This design was run with a modified .lib file in place of the original IHP SG13G2 PDK's. Gate delays, capacitances and power were changed (see the excerpt below), so these are not the results of the original IHP SG13G2. The PDK's .lef, .gds and wire RC files are unchanged.

## src/rtl/mc_ctrl_pkg.sv

```systemverilog
// Shared encodings for the multicycle controller: ALU operation codes and the
// opcode/funct values it decodes.
package mc_ctrl_pkg;

  localparam logic [3:0] ALU_NOP  = 4'd0;
  localparam logic [3:0] ALU_ADD  = 4'd1;
  localparam logic [3:0] ALU_SUB  = 4'd2;
  localparam logic [3:0] ALU_AND  = 4'd3;
  localparam logic [3:0] ALU_OR   = 4'd4;
  localparam logic [3:0] ALU_XOR  = 4'd5;
  localparam logic [3:0] ALU_NOR  = 4'd6;
  localparam logic [3:0] ALU_SLT  = 4'd7;
  localparam logic [3:0] ALU_SLTU = 4'd8;
  localparam logic [3:0] ALU_SLL  = 4'd9;
  localparam logic [3:0] ALU_SRL  = 4'd10;
  localparam logic [3:0] ALU_SRA  = 4'd11;
  localparam logic [3:0] ALU_LUI  = 4'd12;

  localparam logic [5:0] OP_RTYPE = 6'b000000;
  localparam logic [5:0] OP_J     = 6'b000010;
  localparam logic [5:0] OP_JAL   = 6'b000011;
  localparam logic [5:0] OP_BEQ   = 6'b000100;
  localparam logic [5:0] OP_BNE   = 6'b000101;
  localparam logic [5:0] OP_ADDI  = 6'b001000;
  localparam logic [5:0] OP_SLTI  = 6'b001010;
  localparam logic [5:0] OP_ANDI  = 6'b001100;
  localparam logic [5:0] OP_ORI   = 6'b001101;
  localparam logic [5:0] OP_XORI  = 6'b001110;
  localparam logic [5:0] OP_LUI   = 6'b001111;
  localparam logic [5:0] OP_LW    = 6'b100011;
  localparam logic [5:0] OP_SW    = 6'b101011;

  localparam logic [5:0] FN_SLL  = 6'b000000;
  localparam logic [5:0] FN_SRL  = 6'b000010;
  localparam logic [5:0] FN_SRA  = 6'b000011;
  localparam logic [5:0] FN_JR   = 6'b001000;
  localparam logic [5:0] FN_ADD  = 6'b100000;
  localparam logic [5:0] FN_SUB  = 6'b100010;
  localparam logic [5:0] FN_AND  = 6'b100100;
  localparam logic [5:0] FN_OR   = 6'b100101;
  localparam logic [5:0] FN_XOR  = 6'b100110;
  localparam logic [5:0] FN_NOR  = 6'b100111;
  localparam logic [5:0] FN_SLT  = 6'b101010;
  localparam logic [5:0] FN_SLTU = 6'b101011;

endpackage

```

## src/rtl/mc_ctrl_alu_dec.sv

```systemverilog
// ALU control decode for the execute states: R-type by Funct, I-type by Op.
// legal_o drops for an R-type Funct or I-type Op this datapath cannot execute.
module alu_dec
  import mc_ctrl_pkg::*;
(
  input  logic [5:0] Op_i,
  input  logic [5:0] Funct_i,
  output logic [3:0] alu_op_o,
  output logic [1:0] alu_src_a_o,
  output logic       ext_op_o,
  output logic       legal_o
);

  always_comb begin
    alu_op_o    = ALU_NOP;
    alu_src_a_o = 2'd1;
    ext_op_o    = 1'b0;
    legal_o     = 1'b1;
    if (Op_i == OP_RTYPE) begin
      unique case (Funct_i)
        FN_ADD:  alu_op_o = ALU_ADD;
        FN_SUB:  alu_op_o = ALU_SUB;
        FN_AND:  alu_op_o = ALU_AND;
        FN_OR:   alu_op_o = ALU_OR;
        FN_XOR:  alu_op_o = ALU_XOR;
        FN_NOR:  alu_op_o = ALU_NOR;
        FN_SLT:  alu_op_o = ALU_SLT;
        FN_SLTU: alu_op_o = ALU_SLTU;
        // shifts take their A operand from the shamt field
        FN_SLL: begin alu_op_o = ALU_SLL; alu_src_a_o = 2'd2; end
        FN_SRL: begin alu_op_o = ALU_SRL; alu_src_a_o = 2'd2; end
        FN_SRA: begin alu_op_o = ALU_SRA; alu_src_a_o = 2'd2; end
        default: legal_o = 1'b0;
      endcase
    end else begin
      unique case (Op_i)
        OP_ADDI: begin alu_op_o = ALU_ADD; ext_op_o = 1'b1; end
        OP_SLTI: begin alu_op_o = ALU_SLT; ext_op_o = 1'b1; end
        OP_ANDI: alu_op_o = ALU_AND;
        OP_ORI:  alu_op_o = ALU_OR;
        OP_XORI: alu_op_o = ALU_XOR;
        OP_LUI:  alu_op_o = ALU_LUI;
        default: legal_o = 1'b0;
      endcase
    end
  end

endmodule

```

## src/rtl/mc_ctrl.sv

```systemverilog
// Multicycle MIPS-subset controller: Moore FSM over the IR fields, except the
// branch PC write which follows the current-cycle ALU Zero flag.
module mc_ctrl
  import mc_ctrl_pkg::*;
(
  input  logic       clk,
  input  logic       rst,
  input  logic [5:0] Op,
  input  logic [5:0] Funct,
  input  logic       Zero,
  output logic       PCWrite,
  output logic       IorD,
  output logic       MemWrite,
  output logic       IRWrite,
  output logic       RegWrite,
  output logic [1:0] RegDst,
  output logic [1:0] MemtoReg,
  output logic [1:0] ALUSrcA,
  output logic [1:0] ALUSrcB,
  output logic [3:0] ALUOp,
  output logic [1:0] PCSource,
  output logic       EXTOp,
  output logic       Illegal
);

  typedef enum logic [3:0] {
    S_FETCH, S_DECODE, S_MEMADR, S_MEMRD, S_MEMWB, S_MEMWR,
    S_EXE_R, S_EXE_I, S_ALUWB, S_BRANCH, S_JUMP, S_JR
  } state_e;

  state_e state_q, state_d;

  logic [3:0] dec_alu_op;
  logic [1:0] dec_src_a;
  logic       dec_ext_op;
  logic       dec_legal;

  // raw enables before reset gating
  logic pc_wr, mem_wr, ir_wr, reg_wr, ill;

  alu_dec u_alu_dec (
    .Op_i        (Op),
    .Funct_i     (Funct),
    .alu_op_o    (dec_alu_op),
    .alu_src_a_o (dec_src_a),
    .ext_op_o    (dec_ext_op),
    .legal_o     (dec_legal)
  );

  always_ff @(posedge clk) begin
    if (rst) state_q <= S_FETCH;
    else     state_q <= state_d;
  end

  always_comb begin
    state_d  = state_q;
    pc_wr    = 1'b0;
    mem_wr   = 1'b0;
    ir_wr    = 1'b0;
    reg_wr   = 1'b0;
    ill      = 1'b0;
    IorD     = 1'b0;
    RegDst   = 2'd0;
    MemtoReg = 2'd0;
    ALUSrcA  = 2'd0;
    ALUSrcB  = 2'd0;
    ALUOp    = ALU_NOP;
    PCSource = 2'd0;
    EXTOp    = 1'b0;
    unique case (state_q)
      S_FETCH: begin
        ir_wr   = 1'b1;
        pc_wr   = 1'b1;
        ALUSrcB = 2'd1;
        ALUOp   = ALU_ADD;
        state_d = S_DECODE;
      end
      S_DECODE: begin
        // speculative branch target lands in ALUOut
        ALUSrcB = 2'd3;
        EXTOp   = 1'b1;
        ALUOp   = ALU_ADD;
        unique case (Op)
          OP_LW, OP_SW:    state_d = S_MEMADR;
          OP_RTYPE:        state_d = (Funct == FN_JR) ? S_JR : S_EXE_R;
          OP_ADDI, OP_SLTI, OP_ANDI,
          OP_ORI, OP_XORI, OP_LUI: state_d = S_EXE_I;
          OP_BEQ, OP_BNE:  state_d = S_BRANCH;
          OP_J, OP_JAL:    state_d = S_JUMP;
          default: begin
            ill     = 1'b1;
            state_d = S_FETCH;
          end
        endcase
      end
      S_MEMADR: begin
        ALUSrcA = 2'd1;
        ALUSrcB = 2'd2;
        EXTOp   = 1'b1;
        ALUOp   = ALU_ADD;
        state_d = (Op == OP_LW) ? S_MEMRD : S_MEMWR;
      end
      S_MEMRD: begin
        IorD    = 1'b1;
        state_d = S_MEMWB;
      end
      S_MEMWB: begin
        reg_wr   = 1'b1;
        MemtoReg = 2'd1;
        state_d  = S_FETCH;
      end
      S_MEMWR: begin
        IorD    = 1'b1;
        mem_wr  = 1'b1;
        state_d = S_FETCH;
      end
      S_EXE_R: begin
        ALUOp   = dec_alu_op;
        ALUSrcA = dec_src_a;
        if (dec_legal) state_d = S_ALUWB;
        else begin
          ill     = 1'b1;
          state_d = S_FETCH;
        end
      end
      S_EXE_I: begin
        ALUOp   = dec_alu_op;
        ALUSrcA = 2'd1;
        ALUSrcB = 2'd2;
        EXTOp   = dec_ext_op;
        state_d = S_ALUWB;
      end
      S_ALUWB: begin
        reg_wr  = 1'b1;
        RegDst  = (Op == OP_RTYPE) ? 2'd1 : 2'd0;
        state_d = S_FETCH;
      end
      S_BRANCH: begin
        ALUSrcA  = 2'd1;
        ALUOp    = ALU_SUB;
        PCSource = 2'd1;
        // Op[0] separates bne from beq
        pc_wr    = Op[0] ? ~Zero : Zero;
        state_d  = S_FETCH;
      end
      S_JUMP: begin
        pc_wr    = 1'b1;
        PCSource = 2'd2;
        if (Op == OP_JAL) begin
          reg_wr   = 1'b1;
          RegDst   = 2'd2;
          MemtoReg = 2'd2;
        end
        state_d = S_FETCH;
      end
      S_JR: begin
        pc_wr    = 1'b1;
        PCSource = 2'd3;
        state_d  = S_FETCH;
      end
      default: state_d = S_FETCH;
    endcase
  end

  // no architectural write may escape during a reset cycle
  assign PCWrite  = pc_wr  & ~rst;
  assign MemWrite = mem_wr & ~rst;
  assign IRWrite  = ir_wr  & ~rst;
  assign RegWrite = reg_wr & ~rst;
  assign Illegal  = ill    & ~rst;

endmodule

```

## config.mk

```make
export PLATFORM = ihp-sg13g2
export DESIGN_NAME = mc_ctrl
export DESIGN_NICKNAME = d
export VERILOG_FILES = /design/src/rtl/mc_ctrl_pkg.sv /design/src/rtl/mc_ctrl_alu_dec.sv /design/src/rtl/mc_ctrl.sv
export SDC_FILE = /design/constraint.sdc
export NUM_CORES = 1
export LEC_CHECK = 0
export BUFFER_PORTS_ARGS = -buffer_cell sg13g2_buf_2
export CAP_MARGIN = 25
export CORE_AREA = 35 35 98 101
export CTS_BUF_LIST = sg13g2_buf_16
export DETAILED_ROUTE_END_ITERATION = 10
export DIE_AREA = 0 0 133 136
export GPL_ROUTABILITY_DRIVEN = 0
export LIB_FILES = /design/modified/sg13g2_stdcell_typ_1p20V_25C.lib
export MAX_ROUTING_LAYER = Metal4
export PLACE_DENSITY = 0.73
export SYNTH_ARGS = -nofsm -noshare
export SYNTH_HDL_FRONTEND = slang
export SYNTH_SLANG_ARGS = --single-unit
```

## constraint.sdc

```tcl
create_clock -name clk -period 1.25 [get_ports clk]
set_input_delay 0.25 -clock clk [delete_from_list [all_inputs] [get_ports clk]]
set_output_delay 0.25 -clock clk [all_outputs]
set_load 0.005 [all_outputs]
```

## ihp-sg13g2_excerpts/config.mk

```make
# Some lines of ihp-sg13g2/config.mk
# A value set with ?= is a default, which the design's own settings replace.
export DONT_USE_CELLS += \
sg13g2_lgcp_1 \
sg13g2_sighold \
sg13g2_slgcp_1 \
sg13g2_dfrbp_2
export CORE_MARGIN ?= 17.5
export PLACE_DENSITY ?= 0.65
export MIN_ROUTING_LAYER    ?= Metal2
export MAX_ROUTING_LAYER    ?= Metal5
```

## ihp-sg13g2_excerpts/tech.lef

```lef
# Some lines of ihp-sg13g2/lef/sg13g2_tech.lef
LAYER Metal1
  TYPE ROUTING ;
  DIRECTION HORIZONTAL ;
  PITCH 0.42 ;
  WIDTH 0.16 ;
END Metal1
LAYER Metal2
  TYPE ROUTING ;
  DIRECTION VERTICAL ;
  PITCH 0.48 ;
  WIDTH 0.20 ;
END Metal2
LAYER Metal3
  TYPE ROUTING ;
  DIRECTION HORIZONTAL ;
  PITCH 0.42 ;
  WIDTH 0.20 ;
END Metal3
LAYER Metal4
  TYPE ROUTING ;
  DIRECTION VERTICAL ;
  PITCH 0.48 ;
  WIDTH 0.20 ;
END Metal4
LAYER Metal5
  TYPE ROUTING ;
  DIRECTION HORIZONTAL ;
  PITCH 0.42 ;
  WIDTH 0.20 ;
END Metal5
# Some lines of ihp-sg13g2/lef/sg13g2_stdcell.lef
SITE CoreSite
  CLASS CORE ;
  SIZE 0.48 BY 3.78 ;
END CoreSite
```

## ihp-sg13g2_excerpts/setRC.tcl

```tcl
# Some lines of ihp-sg13g2/setRC.tcl
# Resistance in kohm and capacitance in pF, per um of wire. Final timing uses extracted values instead.
set_layer_rc -layer Metal2 -resistance 2.53519E-03 -capacitance 1.69121E-04
set_layer_rc -layer Metal3 -resistance 1.54329E-03 -capacitance 1.82832E-04
set_layer_rc -layer Metal4 -resistance 6.31424E-04 -capacitance 1.66454E-04
set_layer_rc -layer Metal5 -resistance 6.84051E-04 -capacitance 8.57431E-05
set_wire_rc -signal -resistance 2.07259E-03 -capacitance 1.73072E-04
set_wire_rc -clock -resistance 2.48603E-03 -capacitance 1.44812E-04
```

## ihp-sg13g2_excerpts/modified/cells.lib

```liberty
/* modified .lib (not the original values) */
/* An excerpt, not the whole library; the values are the modified ones that the flow read. Cells:
   for some kinds of gate, the type with the most total area after synthesis of run 1. Some cells of
   the worst setup path after synthesis of run 1 are included. Some of that path's arcs have their
   delay table, with only the index points near the path's slews and loads. Further tables are
   examples, with their first few index points only. Other cells, attributes and tables are omitted.
   */
/* /design/modified/sg13g2_stdcell_typ_1p20V_25C.lib (modified) */
library (sg13g2_stdcell_typ_1p20V_25C) {
  delay_model : table_lookup;
  capacitive_load_unit (1,pf);
  leakage_power_unit : "1pW";
  time_unit : "1ns";
  voltage_unit : "1V";
  nom_voltage : 1.2;
  power_lut_template (POWER_7x7ds1) {
    variable_1 : input_transition_time;
    variable_2 : total_output_net_capacitance;
  }
  lu_table_template (TIMING_DELAY_7x7ds1) {
    variable_1 : input_net_transition;
    variable_2 : total_output_net_capacitance;
  }
  power_lut_template (passive_POWER_7x1ds1) {
    variable_1 : input_transition_time;
  }
  cell (sg13g2_a21oi_1) {
    area : 9.072;
    cell_leakage_power : 129.359;
    pin (Y) {
      direction : "output";
      function : "!((A1*A2)+B1)";
      timing () {
        related_pin : "A1";
        timing_sense : negative_unate;
        timing_type : combinational;
        cell_rise (TIMING_DELAY_7x7ds1) {
          index_1 ("0.0186, 0.0966, 0.174");
          index_2 ("0.001, 0.0234, 0.039");
          values ( \
            "0.0534776, 0.203721, 0.306359", \
            "0.0828185, 0.240725, 0.343846", \
            "0.0988797, 0.271835, 0.376268" \
          );
        }
      }
    }
    pin (A1) {
      direction : "input";
      capacitance : 0.00229058;
      rise_capacitance : 0.0022693;
      fall_capacitance : 0.00231186;
    }
    pin (A2) {
      direction : "input";
      capacitance : 0.00231761;
      rise_capacitance : 0.00235282;
      fall_capacitance : 0.0022824;
    }
    pin (B1) {
      direction : "input";
      capacitance : 0.0021875;
      rise_capacitance : 0.00224109;
      fall_capacitance : 0.00213392;
    }
  }
  cell (sg13g2_and2_1) {
    area : 9.072;
    cell_leakage_power : 82.566;
    pin (X) {
      direction : "output";
      function : "(A*B)";
      timing () {
        related_pin : "A";
        timing_sense : positive_unate;
        timing_type : combinational;
        cell_rise (TIMING_DELAY_7x7ds1) {
          index_1 ("0.0186, 0.0966, 0.174");
          index_2 ("0.001, 0.0234");
          values ( \
            "0.0616567, 0.125626", \
            "0.0915931, 0.156468", \
            "0.111238, 0.176881" \
          );
        }
      }
    }
    pin (A) {
      direction : "input";
      capacitance : 0.00200862;
      rise_capacitance : 0.00201005;
      fall_capacitance : 0.00200718;
    }
    pin (B) {
      direction : "input";
      capacitance : 0.00200353;
      rise_capacitance : 0.00204571;
      fall_capacitance : 0.00196136;
    }
  }
  cell (sg13g2_buf_1) {
    area : 7.2576;
    cell_leakage_power : 76.1187;
    pin (X) {
      direction : "output";
      function : "A";
    }
    pin (A) {
      direction : "input";
      capacitance : 0.00174281;
      rise_capacitance : 0.0017654;
      fall_capacitance : 0.00172022;
    }
  }
  cell (sg13g2_buf_2) {
    area : 9.072;
    pin (X) {
      direction : "output";
      function : "A";
      timing () {
        related_pin : "A";
        timing_sense : positive_unate;
        timing_type : combinational;
        cell_fall (TIMING_DELAY_7x7ds1) {
          index_1 ("0.0186, 0.0966");
          index_2 ("0.001, 0.0468");
          values ( \
            "0.0494486, 0.0992801", \
            "0.0788362, 0.129721" \
          );
        }
      }
    }
    pin (A) {
      direction : "input";
      capacitance : 0.00201683;
      rise_capacitance : 0.00205051;
      fall_capacitance : 0.00198315;
    }
  }
  cell (sg13g2_dfrbpq_1) {
    area : 48.9888;
    cell_leakage_power : 403.308;
    pin (Q) {
      direction : "output";
      function : "IQ";
      timing () {
        related_pin : "CLK";
        timing_sense : non_unate;
        timing_type : rising_edge;
        cell_rise (TIMING_DELAY_7x7ds1) {
          index_1 ("0.0186, 0.0966, 0.174");
          index_2 ("0.001, 0.0234, 0.039");
          values ( \
            "0.0984766, 0.13958, 0.166869", \
            "0.122146, 0.163612, 0.190974", \
            "0.138318, 0.179707, 0.207063" \
          );
        }
      }
    }
    pin (CLK) {
      direction : "input";
      capacitance : 0.0026035;
      rise_capacitance : 0.00279119;
      fall_capacitance : 0.00238453;
      internal_power () {
        rise_power (passive_POWER_7x1ds1) {
          index_1 ("0.0186, 0.0966");
          values ( \
            "0.0114887, 0.0110869" \
          );
        }
      }
    }
    pin (D) {
      direction : "input";
      capacitance : 0.00133444;
      rise_capacitance : 0.00132496;
      fall_capacitance : 0.00134394;
    }
    pin (RESET_B) {
      direction : "input";
      capacitance : 0.00478146;
      rise_capacitance : 0.00479079;
      fall_capacitance : 0.00477368;
    }
    ff (IQ,IQN) {
      clear : "RESET_B'";
      clocked_on : "CLK";
      next_state : "D";
    }
  }
  cell (sg13g2_inv_1) {
    area : 5.4432;
    cell_leakage_power : 36.5419;
    pin (Y) {
      direction : "output";
      function : "!(A)";
      timing () {
        related_pin : "A";
        timing_sense : negative_unate;
        timing_type : combinational;
        cell_rise (TIMING_DELAY_7x7ds1) {
          index_1 ("0.0186, 0.0966");
          index_2 ("0.001, 0.0234");
          values ( \
            "0.0133671, 0.055183", \
            "0.0258917, 0.0827964" \
          );
        }
      }
    }
    pin (A) {
      direction : "input";
      capacitance : 0.00215059;
      rise_capacitance : 0.0021894;
      fall_capacitance : 0.00211178;
    }
  }
  cell (sg13g2_nand2b_1) {
    area : 9.072;
    cell_leakage_power : 75.8846;
    pin (Y) {
      direction : "output";
      function : "!(!A_N*B)";
      internal_power () {
        related_pin : "B";
        rise_power (POWER_7x7ds1) {
          index_1 ("0.0186, 0.0966");
          index_2 ("0.001, 0.0234, 0.039");
          values ( \
            "0.00173152, 0.00186129, 0.00183909", \
            "0.00160891, 0.0017495, 0.00176997" \
          );
        }
      }
    }
    pin (A_N) {
      direction : "input";
      capacitance : 0.0017489;
      rise_capacitance : 0.00177224;
      fall_capacitance : 0.00172556;
    }
    pin (B) {
      direction : "input";
      capacitance : 0.00235979;
      rise_capacitance : 0.00245209;
      fall_capacitance : 0.00226749;
    }
  }
  cell (sg13g2_nand3_1) {
    area : 9.072;
    pin (Y) {
      direction : "output";
      function : "!(A*B*C)";
      timing () {
        related_pin : "A";
        timing_sense : negative_unate;
        timing_type : combinational;
        cell_fall (TIMING_DELAY_7x7ds1) {
          index_1 ("0.0186, 0.0966, 0.174");
          index_2 ("0.001, 0.0234, 0.039");
          values ( \
            "0.0439296, 0.180243, 0.273306", \
            "0.0694206, 0.217081, 0.310674", \
            "0.0856332, 0.252329, 0.347774" \
          );
        }
      }
    }
    pin (A) {
      direction : "input";
      capacitance : 0.00224622;
      rise_capacitance : 0.00227428;
      fall_capacitance : 0.00221816;
    }
    pin (B) {
      direction : "input";
      capacitance : 0.0023474;
      rise_capacitance : 0.00242963;
      fall_capacitance : 0.00226517;
    }
    pin (C) {
      direction : "input";
      capacitance : 0.00232375;
      rise_capacitance : 0.0024182;
      fall_capacitance : 0.00222931;
    }
  }
  cell (sg13g2_nor2_1) {
    area : 7.2576;
    cell_leakage_power : 95.362;
    pin (Y) {
      direction : "output";
      function : "!(A+B)";
    }
    pin (A) {
      direction : "input";
      capacitance : 0.00234132;
      rise_capacitance : 0.00231938;
      fall_capacitance : 0.00236327;
    }
    pin (B) {
      direction : "input";
      capacitance : 0.00224768;
      rise_capacitance : 0.00230443;
      fall_capacitance : 0.00219091;
    }
  }
  cell (sg13g2_nor4_2) {
    area : 21.7728;
    pin (Y) {
      direction : "output";
      function : "!(A+B+C+D)";
      timing () {
        related_pin : "D";
        timing_sense : negative_unate;
        timing_type : combinational;
        cell_rise (TIMING_DELAY_7x7ds1) {
          index_1 ("0.0186, 0.0966");
          index_2 ("0.001, 0.0468, 0.078");
          values ( \
            "0.0442088, 0.241339, 0.372484", \
            "0.0614414, 0.259527, 0.391179" \
          );
        }
      }
    }
    pin (A) {
      direction : "input";
      capacitance : 0.00443434;
      rise_capacitance : 0.00438311;
      fall_capacitance : 0.00448556;
    }
    pin (B) {
      direction : "input";
      capacitance : 0.00440221;
      rise_capacitance : 0.00438885;
      fall_capacitance : 0.00441556;
    }
    pin (C) {
      direction : "input";
      capacitance : 0.00436749;
      rise_capacitance : 0.00438912;
      fall_capacitance : 0.00434586;
    }
    pin (D) {
      direction : "input";
      capacitance : 0.00426116;
      rise_capacitance : 0.00440338;
      fall_capacitance : 0.00411893;
    }
  }
  cell (sg13g2_o21ai_1) {
    area : 9.072;
    cell_leakage_power : 75.984;
    pin (Y) {
      direction : "output";
      function : "!((A1+A2)*B1)";
      timing () {
        related_pin : "A1";
        timing_sense : negative_unate;
        timing_type : combinational;
        cell_rise (TIMING_DELAY_7x7ds1) {
          index_1 ("0.0186, 0.0966, 0.174");
          index_2 ("0.001, 0.0234");
          values ( \
            "0.0661731, 0.221391", \
            "0.0943948, 0.253472", \
            "0.112745, 0.280927" \
          );
        }
      }
      timing () {
        related_pin : "A2";
        timing_sense : negative_unate;
        timing_type : combinational;
        cell_fall (TIMING_DELAY_7x7ds1) {
          index_1 ("0.0186, 0.0966, 0.174");
          index_2 ("0.001, 0.0234");
          values ( \
            "0.0389292, 0.132336", \
            "0.0619399, 0.167054", \
            "0.0745186, 0.195675" \
          );
        }
      }
      internal_power () {
        related_pin : "B1";
        rise_power (POWER_7x7ds1) {
          index_1 ("0.0186, 0.0966");
          index_2 ("0.001, 0.0234");
          values ( \
            "0.0021922, 0.00285698", \
            "0.00199367, 0.00255146" \
          );
        }
      }
    }
    pin (A1) {
      direction : "input";
      capacitance : 0.00333783;
      rise_capacitance : 0.00342954;
      fall_capacitance : 0.00324613;
    }
    pin (A2) {
      direction : "input";
      capacitance : 0.00330719;
      rise_capacitance : 0.00349226;
      fall_capacitance : 0.00312212;
    }
    pin (B1) {
      direction : "input";
      capacitance : 0.00317753;
      rise_capacitance : 0.00326662;
      fall_capacitance : 0.00308844;
    }
  }
  cell (sg13g2_or2_1) {
    area : 9.072;
    cell_leakage_power : 87.3202;
    pin (X) {
      direction : "output";
      function : "(A+B)";
    }
    pin (A) {
      direction : "input";
      capacitance : 0.00165406;
      rise_capacitance : 0.00164773;
      fall_capacitance : 0.00166039;
    }
    pin (B) {
      direction : "input";
      capacitance : 0.00153907;
      rise_capacitance : 0.0015738;
      fall_capacitance : 0.00150433;
    }
  }
  cell (sg13g2_or4_1) {
    area : 14.5152;
    pin (X) {
      direction : "output";
      function : "(A+B+C+D)";
      timing () {
        related_pin : "D";
        timing_sense : positive_unate;
        timing_type : combinational;
        cell_fall (TIMING_DELAY_7x7ds1) {
          index_1 ("0.0186, 0.0966, 0.174");
          index_2 ("0.001, 0.0234");
          values ( \
            "0.105538, 0.170579", \
            "0.124932, 0.190239", \
            "0.142911, 0.208517" \
          );
        }
      }
    }
    pin (A) {
      direction : "input";
      capacitance : 0.00173386;
      rise_capacitance : 0.00174268;
      fall_capacitance : 0.00172504;
    }
    pin (B) {
      direction : "input";
      capacitance : 0.00167309;
      rise_capacitance : 0.00169661;
      fall_capacitance : 0.00164958;
    }
    pin (C) {
      direction : "input";
      capacitance : 0.00165114;
      rise_capacitance : 0.0016853;
      fall_capacitance : 0.00161699;
    }
    pin (D) {
      direction : "input";
      capacitance : 0.00159613;
      rise_capacitance : 0.001666;
      fall_capacitance : 0.00152627;
    }
  }
  cell (sg13g2_tiehi) {
    area : 7.2576;
    cell_leakage_power : 47.6142;
    pin (L_HI) {
      direction : "output";
      function : "1";
    }
  }
  cell (sg13g2_xor2_1) {
    area : 14.5152;
    cell_leakage_power : 125.676;
    pin (X) {
      direction : "output";
      function : "(A^B)";
      timing () {
        related_pin : "A";
        timing_sense : non_unate;
        timing_type : combinational;
        cell_rise (TIMING_DELAY_7x7ds1) {
          index_1 ("0.0186, 0.0966, 0.174");
          index_2 ("0.001, 0.0234");
          values ( \
            "0.0581389, 0.18876", \
            "0.0864662, 0.221529", \
            "0.103801, 0.249114" \
          );
        }
      }
    }
    pin (A) {
      direction : "input";
      capacitance : 0.00430895;
      rise_capacitance : 0.00436024;
      fall_capacitance : 0.00425766;
    }
    pin (B) {
      direction : "input";
      capacitance : 0.00385171;
      rise_capacitance : 0.00391258;
      fall_capacitance : 0.00379084;
    }
  }
}
```

The following results are with the modified .lib, not the original.
# After elaboration in Yosys (flattened, before gate mapping)
# Index checks and enable logic that the tools add are counted.
dict set report word_totals {
  output_inout_bits 21
  reg_bits 4
  inputBits 15
}
dict set report op_classes {
  mux 34
  eq_ne 34
  bitwise 7
  reduce_logical 19
}
# operator n
set op_table {}
lappend op_table {{$eq 6x6->1 const B} 10}
lappend op_table {{$pmux 4 s6} 2}
lappend op_table {{$pmux 4 s11} 1}
lappend op_table {{$eq 6x4->1 const B} 7}
lappend op_table {{$eq 6x2->1 const B} 4}
lappend op_table {{$pmux 4 s5} 1}
lappend op_table {{$reduce_or 2->1} 9}
lappend op_table {{$eq 4x3->1 const B} 4}
lappend op_table {{$eq 4x4->1 const B} 4}
lappend op_table {{$mux 1} 13}
lappend op_table {{$reduce_or 13->1} 1}
lappend op_table {{$eq 6x3->1 const B} 2}
lappend op_table {{$logic_not 6->1} 2}
lappend op_table {{$mux 4} 3}
lappend op_table {{$pmux 2 s2} 3}
lappend op_table {{$pmux 2 s3} 2}
lappend op_table {{$pmux 4 s3} 1}
lappend op_table {{$reduce_or 3->1} 4}
lappend op_table {{$reduce_or 11->1} 1}
lappend op_table {{$eq 4x2->1 const B} 2}
lappend op_table {{$pmux 1 s2} 4}
lappend op_table {{$mux 2} 3}
lappend op_table {{$reduce_or 6->1} 1}
lappend op_table {{$and 1x1->1} 5}
lappend op_table {{4 further kinds} 5}

# Logic depth before layout (Yosys ltp)
# Gate-level depths: netlist of run 1.
dict set report depth {
  ltp_word 7
  depth_mapped 6
  mapped_depth_nobuf 5
}

# Hierarchy
# From an unflattened synthesis of run 1, not the netlist that was laid out.
dict set report hier_totals {
  hier_cells 149
  hier_area_um2 1531.2
}
# module cells_per_inst seq_area_each_um2 area_per_inst_um2 n_inst
set modules_own_cells {}
lappend modules_own_cells {mc_ctrl 100 196.0 1059.5 1}
lappend modules_own_cells {alu_dec 49 0.0 471.7 1}

# Worst setup path after synthesis of run 1
# Ideal clock, no wire load.
dict set report synth_timing {
  path_kind {input to output}
  from {input port Op[0]}
  to {output port ALUSrcA[0]}
  t_arrival_ns 0.834
  path_stages 6
  path_slack_ns 0.166
  cell_sequence {buf_2 > or4_1 > nor4_2 > nand3_1 > o21ai_1 > o21ai_1}
}
dict set report synth_via {
  elab_chain_len 3
}
# item line
set synth_lines {}
lappend synth_lines {{start, declared} mc_ctrl.sv:8} ;# input logic [5:0] Op,
lappend synth_lines {{$logic_not 6->1} mc_ctrl_alu_dec.sv:19} ;# if (Op_i == OP_RTYPE) begin
lappend synth_lines {{$mux 2} mc_ctrl_alu_dec.sv:19}
lappend synth_lines {{$pmux 2 s2} mc_ctrl.sv:70} ;# unique case (state_q)
lappend synth_lines {{end, declared} mc_ctrl.sv:18} ;# output logic [1:0] ALUSrcA,
# Every way passes these cells.

# Worst setup path after layout of run 1
dict set report layout_timing {
  from {input port Op[2]}
  to {output port ALUOp[0]}
}
dict set report layout_via {
  elab_chain_len 4
}
# item line
set layout_lines {}
lappend layout_lines {{$eq 6x4->1} mc_ctrl_alu_dec.sv:36} ;# unique case (Op_i)
lappend layout_lines {{$pmux 4 s6} mc_ctrl_alu_dec.sv:36}
lappend layout_lines {{$mux 4 *} mc_ctrl_alu_dec.sv:19}
lappend layout_lines {{$pmux 4 s3 *} mc_ctrl.sv:70}
lappend layout_lines {{end, declared} mc_ctrl.sv:20} ;# output logic [3:0] ALUOp,
# Every way passes the cells marked *; elsewhere a longest branch is shown, timed or not.

# Cells and area after synthesis of run 1, for the excerpt's cell types
# cell_type n total_area_um2
set synth_cells_by_type {}
lappend synth_cells_by_type {dfrbpq_1 4 196.0}
lappend synth_cells_by_type {o21ai_1 18 163.3}
lappend synth_cells_by_type {nand2b_1 15 136.1}
lappend synth_cells_by_type {a21oi_1 14 127.0}
lappend synth_cells_by_type {nor2_1 16 116.1}
lappend synth_cells_by_type {and2_1 7 63.5}
lappend synth_cells_by_type {buf_1 8 58.1}
lappend synth_cells_by_type {nand3_1 6 54.4}
lappend synth_cells_by_type {or2_1 5 45.4}
lappend synth_cells_by_type {inv_1 7 38.1}
lappend synth_cells_by_type {nor4_2 1 21.8}
lappend synth_cells_by_type {or4_1 1 14.5}
lappend synth_cells_by_type {xor2_1 1 14.5}
lappend synth_cells_by_type {buf_2 1 9.1}
lappend synth_cells_by_type {tiehi 1 7.3}
lappend synth_cells_by_type {{other types (13)} 48 513.4}
lappend synth_cells_by_type {{all cells} 153 1578.5}

# Slew, load and delay along the worst setup path after synthesis of run 1
# Ideal clock, no wire load.
dict set report synth_path_start {
  path_kind {input to output}
  port_arrival_ns 0.2500
}
# cell_type arc edges input_slew_ns load_cap_pF arc_delay_ns out_arrival_ns
set synth_path_arcs {}
lappend synth_path_arcs {buf_2 A->X fall->fall 0.0000 0.0191 0.0621 0.3121}
lappend synth_path_arcs {or4_1 D->X fall->fall 0.0336 0.0080 0.1297 0.4418}
lappend synth_path_arcs {nor4_2 D->Y fall->rise 0.0436 0.0135 0.1036 0.5454}
lappend synth_path_arcs {nand3_1 A->Y rise->fall 0.1238 0.0056 0.1067 0.6521}
lappend synth_path_arcs {o21ai_1 A1->Y fall->rise 0.0867 0.0035 0.1085 0.7606}
lappend synth_path_arcs {o21ai_1 A2->Y rise->fall 0.0754 0.0050 0.0739 0.8345}
dict set report synth_path_end {
  t_arrival_ns 0.8345
  required_ns 1.0000
  path_slack_ns 0.1655
}

The following results are with the modified .lib, not the original.
==> results of run 1 <==
-- layout make-up --
class                           count  area [um2]
Fill cell                         241        1660
Clock buffer                        3         136
Sequential cell                     4         196
Tie cell                            4        29.0
Inverter                            7        38.1
Timing Repair Buffer               51         488
Multi-Input combinational cell    131        1250
-- worst max-delay path: cells and delay by family --
family | cells | cell delay (ns)
compound gates | 1 | 0.17
simple gates | 3 | 0.41
buf+inv | 2 | 0.15
-- routing by layer --
layer   up-vias  wire length (um)  share of wire, %  global-route usage, %
Metal5        -                 0                 0                      -
Metal4        0               147               2.9                      0
Metal3       39              2490                49                   6.12
Metal2      565              2390                48                   8.52
Metal1      625                 -                 -                      -
-- power groups by stage --
stage | logic, mW | clock network (mW) | registers (mW)
6_report | 0.161 | 0.411 | 0.191
5_1_grt | 0.179 | 0.419 | 0.192
4_1_cts | 0.148 | 0.414 | 0.191
3_5_place_dp | 0.147 | 0 | 0.192
3_3_place_gp | 0.141 | 0 | 0.192
2_1_floorplan | 0.0894 | 0 | 0.189
-- how the worst max path moves through the flow --
stage / from / to / slack [ns] / cells after the start
after floorplan: Op[0] / ALUSrcA[0] / 0.17 / 6
after global placement: Op[1] / RegWrite / 0.05 / 8
after detailed placement: Op[3] / ALUOp[0] / 0.02 / 6
after CTS: Op[3] / ALUOp[0] / 0.01 / 6
after global routing: Funct[2] / ALUOp[0] / -0.07 / 7
final: Op[2] / ALUOp[0] / 0.02 / 6
-- metrics by stage --
stage,cells,hold WS [ns],setup TNS (ns),power [mW]
final,200,0.264,0,0.763
after global routing,200,0.294,-0.0849,0.789
after CTS,196,0.258,0,0.753
after detailed placement,193,0.256,0,0.339
after global placement,193,0.262,0,0.333
after floorplan,156,0.235,0,0.278
-- cell usage in the layout, fill, tap and decap left out, types with 6 or more instances in the layout --
cell type and n:
buf_2 35, o21ai_1 18, nor2_1 16, nand2b_1 15, buf_1 14, a21oi_1 13
nand2_1 11, nor2b_1 9, nor3_1 7, and2_1 7, inv_1 7, nand3_1 6
-- what timing repair did --
item,CTS,global route
setup endpoints to repair,0,5
setup buffers,0,4
endpoints found under the hold margin,0,0
gates resized for setup,0,8
-- kinds of logic after synthesis --
group	synth area share (%)
AOI/OAI and AO/OA	24.0
other	0.460
buffers and inverters	9.54
xor gates and xnor gates	0.920
and+or+nand+nor	52.6
DFF	12.4
==> impl_metrics.yaml, run 1 <==
worst_setup_path:
  crit_slowest_cell: "or4_1"
  crit_type: "input pin to primary output"
  cp-start-kind: "input pin"
  crit-reg2reg-capture: "state_q[3]"
  reg2reg_setup_slack_ns: 0.46
  crit_required_ns: 1.00
  r2r_cells: 5
  crit_arrival_ns: 0.98
  path_cells: "buf_16 > or4_1 > nor4_2 > nand3b_1 > a221oi_1 > buf_2"
  slowest_delay_ns: 0.17
  path_max_fanout: 4
  r2r_start: "state_q[2]"
  worst_setup_path_end_kind: "primary output"
route:
  avgViaCountPerCell: 6.15
  post_drt_wl_per_cell_um: 25.1
  postRouteAntennaNets: 0
  firstDrtPassIters: 4
  drtIter0Drc: 63
  num_vias: 1229
  wirelength_um: 5020
  drcViolationCount: 0
sta:
  rsz0062_at_grt: "yes"
  maxSlewViolCount: 0
  tightest_slew_ns: 0.194
  fin_crit_ns: 1.23
  setup_viol: 0
  relSlewSlack_pct: 92.3
  fmax_mhz: 810
  fin_ws_ns: 0.0161
  hold_viol: 0
  skew_ns: 0.000414
  drv_fanout: 0
  finalCritPeriodShare_pct: 98.7
die:
  ios: 36
  dieArea_mm2: 0.0181
  taps: 0
  die_w_um: 133
  row_count: 16
  start_util_pct: 41.5
  die_y_um: 136
  core-area_mm2: 0.00380
logic_synthesis:
  synth_common_cells: "18 x o21ai_1, 16 x nor2_1, 15 x nand2b_1"
  synth_area_leaders: "dfrbpq_1 12%, o21ai_1 10%, nand2b_1 8.6%"
  synthFlopType: "dfrbpq_1"
  synth_area_mm2: 0.00158
  yosysMostFrequentCell: "o21ai_1"
  yosysTopAreaCellShare_pct: 12.4
  syn_avg_cell_area_um2: 10.3
  yosysTopAreaCell: "dfrbpq_1"
  ys_ff_latch: 4
  ys_types: 28
  syn_inst: 153
  synth-seq-area-share_pct: 12.4
  yosys_warnings: 1
cells_and_area:
  area_growth_pct: 35.5
  diodes: 0
  stdcell_area_mm2: 0.00214
  utilization_pct: 56.3
  nNetsFinal: 217
  drive_gt1_share_pct: 22.5
  reg_top3: "state_q: 4 flops"
  top_register: "state_q"
  largest_register_ffs: 4
clocking:
  root_buffer: "buf_16"
  cts_sinks: 4
  postCtsHoldBufs: 0
  htreeDepth: 1
  clock_path_buffers: 2
  clk_pin_slew_ns: 0.01
  cts_made_buffers: 3
  clock_latency_ns: 0.09
  cts_tree: "built"
power_and_ir_drop:
  p_switching_mw: 0.140
  power_frac_clock_pct: 53.9
  switching_share_pct: 18.4
  pwr-share-comb_pct: 21.0
  sequentialPowerShare_pct: 25.1
  power_density_mw_per_mm2: 357
  internal-power_mw: 0.623
  leakagePower_nw: 92.1
  ir_worst_vdd_mv: 1.34
global_route:
  grt_pass1_vias: 1166
  grt_max_degree: 9
  track_usage_pct: 4.99
  grt_pass1_wl_um: 7440
  grt_overflow_total: 0
  antenna_found_initial: 0
placed_design:
  io_buffers: 35
  dp_slack_ns: 0.0167
  dpl_cell_area_mm2: 0.00189
  place_hpwl_um: 4130
status:
  outcome: "finished clean"
min_path:
  hp-start: "state_q[1]"
  min_path_type: "register to register"
  min_to: "state_q[1]"
  hold_path_depth: 2
flow_run:
  drv_cap: 0
No activity file was read; power rests on OpenSTA's default activity.
==> run 2: changes to the inputs <==
Settings changed: ABC_AREA set to 1.
The following results are with the modified .lib, not the original.
==> run 2 against run 1 <==
Worst setup slack better by 0.20 ns. Count of clock-buffer cells in the layout unchanged. Die area unchanged. Sequential share of layout area up 0.42 points. Synthesized cell count up 12%. Flip-flop and latch count unchanged. Cell count up 6.5%. Critical path depth up 3. First-iteration DRC count down 9.5%. Synthesized area down 0.57%. Fmax up 19%. Global-route usage down 0.32 points.
==> impl_metrics.yaml, run 2 <==
die:
  start_util_pct: 41.3
  die_w_um: 133
  ios: 36
  die_y_um: 136
  dieArea_mm2: 0.0181
  row_count: 16
  taps: 0
  core-area_mm2: 0.00380
sta:
  maxSlewViolCount: 0
  fin_crit_ns: 1.03
  rsz0062_at_grt: "no"
  relSlewSlack_pct: 90.9
  setup_viol: 0
  hold_viol: 0
  skew_ns: 0.000370
  tightest_slew_ns: 0.229
  fmax_mhz: 967
  finalCritPeriodShare_pct: 82.8
  drv_fanout: 0
  finalSetupTns_ns: 0
power_and_ir_drop:
  sequentialPowerShare_pct: 26.1
  ir_worst_vdd_mv: 5.58
  leakagePower_nw: 95.3
  pwr-share-comb_pct: 17.7
  power_frac_clock_pct: 56.2
  switching_share_pct: 17.7
  p_switching_mw: 0.130
  internal-power_mw: 0.605
  power_density_mw_per_mm2: 360
  finalPower_mw: 0.736
logic_synthesis:
  syn_avg_cell_area_um2: 9.12
  synth_area_leaders: "nor2_1 23%, dfrbpq_1 12%, nor2_2 11%"
  yosysMostFrequentCell: "nor2_1"
  yosysTopAreaCell: "nor2_1"
  yosysTopAreaCellShare_pct: 22.7
  yosys_warnings: 1
  syn_inst: 172
  ys_ff_latch: 4
  synth_common_cells: "49 x nor2_1, 30 x inv_1, 19 x nor3_1"
  ys_types: 20
  synthFlopType: "dfrbpq_1"
  synth-seq-area-share_pct: 12.5
  synth_area_mm2: 0.00157
clocking:
  clock_path_buffers: 2
  root_buffer: "buf_16"
  cts.repair.resized: 0
  clock_latency_ns: 0.09
  postCtsHoldBufs: 0
  cts_tree: "built"
  cts_made_buffers: 3
  cts_sinks: 4
  htreeDepth: 1
  cts_setup_buffers: 0
  clk_pin_slew_ns: 0.01
global_route:
  grt_pass1_vias: 1099
  grt_overflow_total: 0
  grt_pass1_wl_um: 6750
  antenna_found_initial: 0
  track_usage_pct: 4.68
  grt_max_degree: 9
cells_and_area:
  fillerInstances: 260
  finalNonFillerCells: 213
  drive_gt1_share_pct: 31.9
  top_register: "state_q"
  utilization_pct: 53.8
  final_cell_mix: "49 x nor2_1, 35 x buf_2, 30 x inv_1, 19 x nor3_1, 16 x nor2_2"
  reg_top3: "state_q: 4 flops"
  area_growth_pct: 30.3
  diodes: 0
  largest_register_ffs: 4
  layout_commonest_cell: "nor2_1"
  nNetsFinal: 230
route:
  post_drt_wl_per_cell_um: 20.8
  wirelength_um: 4440
  firstDrtPassIters: 4
  drtIter0Drc: 57
  postRouteAntennaNets: 0
  num_vias: 1087
  avgViaCountPerCell: 5.10
  drcViolationCount: 0
worst_setup_path:
  path_cells: "buf_2 > nor2_2 > nand2_2 > nor2_2 > nand2_1 > nor2b_1 > nor4_2 > inv_1 > buf_2"
  cp-start-kind: "input pin"
  crit-reg2reg-capture: "state_q[3]"
  r2r_start: "state_q[3]"
  worst_setup_path_end_kind: "primary output"
  reg2reg_setup_slack_ns: 0.66
  crit_required_ns: 1.00
  crit_arrival_ns: 0.78
  path_max_fanout: 6
  crit_slowest_cell: "nor2_2"
  slowest_delay_ns: 0.09
  crit_type: "input pin to primary output"
  r2r_cells: 9
placed_design:
  place_hpwl_um: 3820
  io_buffers: 35
  placed_cells: 210
status:
  outcome: "finished clean"
flow_run:
  drv_cap: 0
min_path:
  hold_path_depth: 3
  hp-start: "state_q[3]"
  min_path_type: "register to register"
  min_to: "state_q[0]"
run 2: changes by cell type after synthesis, sizes merged, moves of 9 or more:
cell    previous run  this run
nor2              16        65
inv                7        36
o21ai             18         1
nand2b            15         1
nor3               7        20
buf               10         1
run 2: layout make-up:
type / instances / area, um2 / area share, %
clock buffers: 3 / 136 / 6.65
inverters: 36 / 210 / 10.3
multi-input cells: 130 / 1150 / 56.2
flip-flops and latches: 4 / 196 / 9.58
tie cells: 4 / 29.0 / 1.42
repair buffers: 36 / 325 / 15.9
run 2: cell families (layout without fill, tap and decap cells):
group                     count (synthesis)  in the layout  synth area share, %
and+or+nand+nor                         120            120                 66.6
buffers and inverters                    37             75                 13.9
AOI/OAI and AO/OA                         8              8                 4.74
DFF                                       4              4                 12.5
xor gates and xnor gates                  2              2                 1.85
other                                     1              4                0.462
run 2: through the flow:
stage	hold WS, ns	cell area, um2	setup slack [ns]
floorplan	0.218	1590	0.407
global placement	0.256	1910	0.229
detailed placement	0.256	1910	0.226
CTS	0.271	2040	0.223
global route	0.300	2040	0.165
finish	0.272	2040	0.216
run 2: metal layers:
metal	routed length [um]	global-route usage, %	vias to the layer above
Metal5	0	-	-
Metal2	2450	8.60	458
Metal1	-	-	600
Metal3	1820	5.26	29
Metal4	170	0	0
run 2: power groups by stage:
stage	clock network, mW	registers, mW	logic [mW]
6_report	0.413	0.192	0.131
3_5_place_dp	0	0.192	0.131
3_3_place_gp	0	0.192	0.131
2_1_floorplan	0	0.191	0.0717
5_1_grt	0.423	0.192	0.149
4_1_cts	0.417	0.192	0.131
run 2: how the worst max path moves through the flow:
stage	from	end
2_1_floorplan	Op[4]	ALUSrcA[0]
3_3_place_gp	Op[3]	ALUSrcA[0]
3_5_place_dp	Op[2]	ALUSrcA[0]
4_1_cts	Op[2]	ALUSrcA[0]
5_1_grt	Funct[3]	ALUSrcA[0]
6_report	Op[2]	ALUSrcA[0]
run 2: worst max-delay path, delay by kind of cell:
family / cells / cell delay [ns]
simple gates: 6 / 0.38
buf+inv: 3 / 0.14
